==> src/rtl/link_rx_checker.sv <==
// Receive-side link checker: decodes {X, INV1} bus words, compares them against a buffered
// expected stream and reports run statistics. Define RX_TOGGLE_CNT_EN to enable bus toggle counting.

// Segment-invert decoder: payload bit b belongs to segment b/A, which is inverted by
// INV1[(b/A) % (M-1)] XOR the global invert INV1[M-1]. INV1 == 0 is the identity.
module my_decoder #(
  parameter int M = 5,
  parameter int k = 32,
  parameter int A = 8
) (
  input  logic [k+M-1:0] code_in,
  output logic [k-1:0]   data_out
);
  logic [M-1:0] inv;
  assign inv = code_in[M-1:0];

  always_comb begin
    data_out = code_in[k+M-1:M];
    for (int unsigned b = 0; b < k; b++) begin
      data_out[b] = code_in[M+b] ^ inv[(b / A) % (M - 1)] ^ inv[M-1];
    end
  end
endmodule

==> config.mk <==
export PLATFORM = ihp-sg13g2
export DESIGN_NAME = my_decoder
export DESIGN_NICKNAME = d
export VERILOG_FILES = /design/src/rtl/link_rx_checker.sv
export SDC_FILE = /design/constraint.sdc
export NUM_CORES = 1
export LEC_CHECK = 0
export ABC_AREA = 1
export BUFFER_PORTS_ARGS = -buffer_cell sg13g2_buf_4
export CELL_PAD_IN_SITES_DETAIL_PLACEMENT = 1
export CELL_PAD_IN_SITES_GLOBAL_PLACEMENT = 1
export CORE_UTILIZATION = 27
export DETAILED_ROUTE_END_ITERATION = 8
export PLACE_DENSITY = 0.89
export SLEW_MARGIN = 20
export SYNTH_ARGS = -nofsm -noshare
export SYNTH_HDL_FRONTEND = slang
export SYNTH_SLANG_ARGS = --single-unit
==> constraint.sdc <==
create_clock -name vclk -period 1.69
set_input_delay 0.338 -clock vclk [all_inputs]
set_output_delay 0.338 -clock vclk [all_outputs]
set_load 0.02 [all_outputs]
Word-level counts from Yosys, hierarchy flattened
Index checks and enable logic that the tools add are counted.

cells by class
  bitwise logic cells = 64

operators with widths
  operator       number
  $xor A1 B1 Y1  64

storage, ports and cells
  output and inout port bits = 32
  flip-flop bits (word level) = 0
  input bits = 37

Logic depth before layout (Yosys ltp)
Gate-level depths: netlist of the first run.

  depth after elaboration = 2
  mapped depth = 5
  gate-level depth less buffers = 4

Least setup slack after synthesis of the first run
OpenSTA, ideal clock, no wires.

  path kind = in2out
  start point = in code_in[4]
  end point = out data_out[10]
  required time = 1.352 ns
  path slack = 0.583 ns
  arrival = 0.769 ns
  stages on the path = 4
  path through = buf_16 xnor2_1 nand2_1 nand2_1

on the way
  cells in the longest elaborated chain, start to end = 1

RTL lines
  what           line  text
  from (decl)    11    input logic [k+M-1:0] code_in,
  $xor A1 B1 Y1  20    data_out[b] = code_in[M+b] ^ inv[(b / A) % (M - 1)] ^ inv[M-1];
  to (decl)      12    output logic [k-1:0] data_out

No other way between the ends.

Worst setup path in the final report of the first run
  start point = in code_in[4]
  end point = out data_out[25]

Same word-level chain as after synthesis.

==> qor.yml, run 1 <==
worst_setup_path:
  cp-start-kind: "input port"
  required_ps: 1350
  crit_fanout: 8
  endpoint_kind: "output port"
  path_class: "in -> out"
  cp.arrival_ps: 1100
die:
  die_h_um: 99.8
  coreArea_um2: 3890
  ios: 69
  die_width_um: 99.8
  n_tap_cell: 0
  fp.dieArea_um2: 9960
  placementRows: 16
  initial_utilization: 0.292
power_and_ir_drop:
  p_per_area_nw_per_um2: 138
  power_frac_seq: 0
  maxPowerGroup: "combinational logic"
  sequentialPower_mw: 0
  p_leak_nw: 102
  comb_cell_power_mw: 0.290
  swShare: 0.498
  ir_worst_vdd_v: 0.00127
  p_sw_mw: 0.144
  p_total_mw: 0.290
  combinationalPowerShare: 1.000
  power.internal_mw: 0.146
timing:
  slew_viol_final: 0
  setup_tns_ps: 0
  worstMarginPinSlew_ps: 303
  drv_fanout: 0
  holdWs_ps: 899
  period_needed_ps: 1440
  relSlewSlack: 0.879
  rsz0062_at_grt: "no"
  max_freq_mhz: 694
  finalCritPeriodShare: 0.853
  setup_violations: 0
  hold_viol: 0
worst_hold_path:
  worstHoldStart: "code_in[9]"
  hold_path_end: "data_out[4]"
  holdPathStages: 4
  min_path_type: "in -> out"
routing:
  avgRoutedWirePerCell_um: 20.2
  ant_nets: 0
  via_per_inst: 4.61
  drtIter0Drc: 34
  drcViolationCount: 0
  finalWirelength_um: 4340
  vias: 992
  first_pass_iters: 4
finish:
  num_antenna_cells: 0
  nClkBuffers: 0
  nets: 254
  area_delta_synth_final_pct: 85.0
  regArea_um2: 0
  nFillCells: 342
  multi_input_area_um2: 885
  seq_cell_count: 0
  drive_gt1_frac: 0.344
outcome:
  outcome: "finished, final reports clean"
grt:
  grt_usage: 0.0596
  grt_pass1_wl_um: 6660
  grt_pass1_vias: 1038
  grt_overflow: 0
  grt_start_max_net_pins: 9
  antenna_found_initial: 0
synthesis:
  synth-compound-area-share: 0
  yosys_warnings: 0
  ys_types: 7
  yosys.area_share.simple: 0.730
  synth_comb_area_leader: "simple AND/OR/NAND/NOR gates"
  netlist_area_um2: 1130
  avgSynthCellArea_um2: 7.77
  yosysSeqAreaShare: 0
  synthCells: 146
  synth_nets: 183
  muxShareOfSynthArea: 0
  synthXorXnorAreaFrac: 0.0512
job:
  maxCapViolCount: 0
clocking:
  cts-resized-gates: 0
  postCtsSetupRepairBufs: 0
  hold_buffers: 0
place:
  place.gp.congestion: 0.537
  hpwlAfterDp_um: 3980
  io_buffer_count: 69
cell usage after synthesis:
cell / instances / area share
nand2_1: 68 / 0.44
inv_1: 36 / 0.17
nand3_1: 32 / 0.26
nand2_2: 4 / 0.038
xnor2_1: 4 / 0.051
buf_16: 1 / 0.040
inv_2: 1 / 0.0064
kinds of logic after synthesis:
logic type	count (synthesis)
buffers and inverters	38
xor gates and xnor gates	4
and+or+nand+nor	104
stage by stage:
step            util  cell area (um^2)  std cells  worst slack, ps
2_1_floorplan      -              1130        146              583
4_1_cts        0.539              2100        215              236
5_1_grt        0.539              2100        215              154
6_report       0.539              2100        215              249
3_5_place_dp   0.539              2100        215              240
3_3_place_gp   0.539              2100        215              307
layout by cell type (no fill, tap or decap):
| cell type | n |
|---|---|
| inv_2 | 1 |
| nand3_1 | 32 |
| buf_1 | 1 |
| buf_4 | 69 |
| inv_1 | 36 |
| xnor2_1 | 4 |
| nand2_1 | 68 |
| nand2_2 | 4 |
worst max path at each step:
stage / startpoint / to / slack [ps] / cells after the start
2_1_floorplan: code_in[4] / data_out[10] / 580 / 4
3_5_place_dp: code_in[4] / data_out[25] / 240 / 6
5_1_grt: code_in[4] / data_out[25] / 150 / 6
6_report: code_in[4] / data_out[25] / 250 / 6
4_1_cts: code_in[4] / data_out[25] / 240 / 6
3_3_place_gp: code_in[4] / data_out[30] / 310 / 6
layout make-up:
class | count | area share
multi-input cells | 108 | 0.422
repair buffers | 70 | 0.481
inverters | 37 | 0.0969
power by group through the flow:
| stage | Clock (mW) | Sequential (mW) | Combinational [mW] |
|---|---|---|---|
| 5_1_grt | 0 | 0 | 0.315 |
| 3_3_place_gp | 0 | 0 | 0.285 |
| 3_5_place_dp | 0 | 0 | 0.294 |
| 4_1_cts | 0 | 0 | 0.295 |
| 2_1_floorplan | 0 | 0 | 0.131 |
worst max-delay path: stages:
cell and delay, ps:
buf_4 90, buf_1 110, xnor2_1 260, nand2_1 110
nand2_1 80, buf_4 110
routing by layer:
layer   vias to the layer above  wire [um]  GRT usage
Metal4                        0         17          0
Metal3                        4       1710     0.0829
Metal2                      414       2610      0.166
Metal1                      574          -          -
Metal5                        -          0          0
No activity file was read; power rests on OpenSTA's default activity.
==> run 2: changes to the inputs <==
- CORE_MARGIN: default -> 17
==> run 2 against run 1 <==
Die area fell by 2.0%. Clock-buffer cell count stayed put. Setup slack improved by 37 ps. Sequential cell count did not move. Critical path type unchanged. Cell area stayed put. Worst hold slack better by 0.75 ps. Critical endpoint is now data_out[20].
==> qor.yml, run 2 (synthesized netlist as in run 1, its figures left out) <==
clocking:
  hold_buffers: 0
  postCtsSetupRepairBufs: 0
  cts-resized-gates: 0
finish:
  drive_gt1_frac: 0.344
  seq_cell_count: 0
  num_antenna_cells: 0
  final_common_cell: "buf_4"
  nets: 254
  final_cells: 215
  mostFrequentLayoutCells: "69 x buf_4, 68 x nand2_1, 36 x inv_1"
  nFillCells: 349
  nClkBuffers: 0
  area_delta_synth_final_pct: 85.0
  regArea_um2: 0
timing:
  setup_violations: 0
  finalCritPeriodShare: 0.831
  slew_viol_final: 0
  drv_fanout: 0
  period_needed_ps: 1400
  rsz0062_at_grt: "no"
  hold_viol: 0
  relSlewSlack: 0.871
  max_freq_mhz: 712
  worstMarginPinSlew_ps: 323
  setup_tns_ps: 0
power_and_ir_drop:
  combinationalPowerShare: 1.000
  swShare: 0.497
  sequentialPower_mw: 0
  p_per_area_nw_per_um2: 138
  p_leak_nw: 101
  ir_worst_vdd_v: 0.00236
  power_frac_seq: 0
  power.internal_mw: 0.146
  maxPowerGroup: "combinational logic"
  p_sw_mw: 0.144
  comb_cell_power_mw: 0.290
worst_setup_path:
  cp-start-kind: "input port"
  cp.arrival_ps: 1070
  cpLargestDelayFamily: "buffers and inverters"
  path_class: "in -> out"
  cp_num_cells: 6
  endpoint_kind: "output port"
  required_ps: 1350
  cp.buffers_inverters: 3
  max_stage_delay_ps: 270
  path_cells: "buf_4 -> buf_1 -> xnor2_1 -> nand2_1 -> nand2_1 -> buf_4"
  crit_slowest_cell: "xnor2_1"
  crit_fanout: 8
routing:
  ant_nets: 0
  finalWirelength_um: 4350
  avgRoutedWirePerCell_um: 20.3
  drcViolationCount: 0
  vias: 1015
  first_pass_iters: 4
  drtIter0Drc: 34
  via_per_inst: 4.72
place:
  io_buffer_count: 69
  hpwlAfterDp_um: 3940
  place.gp.congestion: 0.549
  dpl.cell_count: 215
die:
  die_width_um: 98.8
  ios: 69
  fp.dieArea_um2: 9760
  die_h_um: 98.8
  placementRows: 16
  n_tap_cell: 0
  initial_utilization: 0.292
  coreArea_um2: 3890
grt:
  grt_usage: 0.0594
  grt_overflow: 0
  grt_pass1_vias: 1020
  grt_pass1_wl_um: 6570
  grt_start_max_net_pins: 9
  antenna_found_initial: 0
job:
  maxCapViolCount: 0
outcome:
  outcome: "finished, final reports clean"
worst_hold_path:
  min_path_type: "in -> out"
  holdPathStages: 4
-- run 2: final cells by class --
cell class                      instances  area [um^2]  area share
Timing Repair Buffer                   70         1010       0.481
Multi-Input combinational cell        108          885       0.422
Inverter                               37          203      0.0969
-- run 2: power groups by stage --
stage	clock network [mW]	registers, mW	logic (mW)
global route	0	0	0.316
CTS	0	0	0.295
global placement	0	0	0.284
detailed placement	0	0	0.294
floorplan	0	0	0.131
-- run 2: path summary, 6_finish.rpt --
path         from      endpoint
max    code_in[4]  data_out[20]
min   code_in[11]   data_out[6]
-- run 2: worst min-delay path: cells and delay by family --
family | cells | cell delay [ps]
buffers and inverters | 2 | 150
and+or+nand+nor | 2 | 80
-- run 2: layer usage --
layer	wire, um	share of wire	track usage
Metal5	0	0	0
Metal4	5	0.0011	0
Metal3	1700	0.39	0.0816
Metal2	2650	0.61	0.167
-- run 2: metrics by stage --
step / instance area, um^2 / worst slack (ps) / total power, mW / utilization / hold slack [ps]
3_5_place_dp: 2100 / 285 / 0.294 / 0.539 / 903
3_3_place_gp: 2100 / 313 / 0.284 / 0.539 / 896
2_1_floorplan: 1130 / 583 / 0.131 / - / 794
5_1_grt: 2100 / 154 / 0.316 / 0.539 / 916
6_report: 2100 / 285 / 0.290 / 0.539 / 900
4_1_cts: 2100 / 279 / 0.295 / 0.539 / 903
==> run 3: changes to the inputs <==
- CORE_UTILIZATION: 27 -> 25
- PLACE_DENSITY: 0.89 -> 0.83
- clock period: 1.69 -> 1.3 ns (I/O delays scaled with it)
==> run 3 against run 2 <==
Power up 32%. Wire length decreased by 1.2%. Non-clock buffer count rose by 1. Sequential share of layout area is the same. Utilization down 4.4 points. Critical path depth is the same. Sequential cell count did not move. Setup slack got worse by 180 ps. Combinational power rose by 32%. First-iteration DRC count is 41% lower. Critical endpoint is now data_out[10]. Highest routed layer unchanged.
==> qor.yml, run 3 (synthesized netlist as in run 1, its figures left out) <==
finish:
  final_common_cell: "buf_4"
  num_antenna_cells: 0
  final_cells: 216
  seq_cell_count: 0
  mostFrequentLayoutCells: "69 x buf_4, 68 x nand2_1, 36 x inv_1"
  drive_gt1_frac: 0.347
  area_delta_synth_final_pct: 87.0
  nClkBuffers: 0
  nets: 255
  regArea_um2: 0
worst_hold_path:
  holdPathStages: 4
  worstHoldStart: "code_in[14]"
  hold_path_end: "data_out[9]"
  min_path_type: "in -> out"
power_and_ir_drop:
  sequentialPower_mw: 0
  combinationalPowerShare: 1.000
  power_frac_seq: 0
  swShare: 0.491
  comb_cell_power_mw: 0.383
  power.internal_mw: 0.195
  p_leak_nw: 125
  maxPowerGroup: "combinational logic"
  ir_worst_vdd_v: 0.00147
  p_sw_mw: 0.188
  p_per_area_nw_per_um2: 181
die:
  n_tap_cell: 0
  placementRows: 17
  fp.dieArea_um2: 10300
  die_width_um: 101
  initial_utilization: 0.264
  coreArea_um2: 4290
  ios: 69
  die_h_um: 101
worst_setup_path:
  crit_slowest_cell: "nand2_1"
  path_class: "in -> out"
  cpLargestDelayFamily: "simple AND/OR/NAND/NOR gates"
  required_ps: 1040
  cp.buffers_inverters: 3
  cp-start-kind: "input port"
  cp.arrival_ps: 930
  endpoint_kind: "output port"
  max_stage_delay_ps: 180
  path_cells: "buf_4 -> buf_1 -> nand2_1 -> nand3_1 -> nand2_1 -> buf_4"
  crit_fanout: 8
timing:
  finalCritPeriodShare: 0.916
  setup_tns_ps: 0
  rsz0062_at_grt: "no"
  hold_viol: 0
  setup_violations: 0
  relSlewSlack: 0.880
  period_needed_ps: 1190
  slew_viol_final: 0
  drv_fanout: 0
  max_freq_mhz: 840
  worstMarginPinSlew_ps: 302
routing:
  avgRoutedWirePerCell_um: 19.9
  drtIter0Drc: 20
  via_per_inst: 4.54
  finalWirelength_um: 4300
  ant_nets: 0
  drcViolationCount: 0
  vias: 980
  first_pass_iters: 4
outcome:
  outcome: "finished, final reports clean"
grt:
  grt_pass1_vias: 1039
  metal4_usage: 0
  grt_overflow: 0
  groute.layer.metal3.usage: 0.0774
  grt_usage: 0.0561
  antenna_found_initial: 0
  grt_pass1_wl_um: 6830
  use_metal2: 0.159
  grt_start_max_net_pins: 9
  top_usage_layer: "Metal2"
clocking:
  postCtsSetupRepairBufs: 0
  hold_buffers: 0
  cts-resized-gates: 0
job:
  maxCapViolCount: 0
place:
  hpwlAfterDp_um: 3880
  io_buffer_count: 69
  place.gp.congestion: 0.528
  dpl.cell_count: 215
[run 3: cell count changes in the layout (fill, tap and decap cells not counted)]
cell / before / now
buf_8: 0 / 1
[run 3: layer usage]
layer,up-vias,wire length (um)
Metal1,577,-
Metal2,401,2640
Metal4,0,2
Metal3,2,1660
Metal5,-,0
[run 3: worst max path at each step]
stage / from / to / slack [ps] / depth (start not counted)
6_report: code_in[4] / data_out[10] / 110 / 6
5_1_grt: code_in[4] / data_out[5] / 10 / 5
4_1_cts: code_in[4] / data_out[10] / 50 / 6
3_5_place_dp: code_in[4] / data_out[10] / 50 / 6
3_3_place_gp: code_in[4] / data_out[14] / 90 / 6
2_1_floorplan: code_in[4] / data_out[10] / 350 / 4
[run 3: layout make-up]
cell class	instances	area, um^2
Fill cell	384	2170
Inverter	37	203
Timing Repair Buffer	71	1030
Multi-Input combinational cell	108	885
[run 3: power groups by stage]
stage	Sequential (mW)	Clock, mW	Combinational (mW)
2_1_floorplan	0	0	0.170
3_3_place_gp	0	0	0.369
3_5_place_dp	0	0	0.381
4_1_cts	0	0	0.383
5_1_grt	0	0	0.419
[run 3: per-stage QoR]
step                      instance area (um^2)  setup WS (ps)   util  power (mW)  hold WS [ps]
after floorplan                           1130            349      -       0.170           638
after global placement                    2100           92.6  0.489       0.369           740
after detailed placement                  2100           48.8  0.489       0.381           746
after CTS                                 2100           48.1  0.489       0.383           746
after global routing                      2120           10.3  0.495       0.419           753
final                                     2120            110  0.495       0.383           743
[run 3: worst min-delay path: cells and delay by family]
family        cells  cell delay, ps
buf+inv           2             150
simple gates      2              80
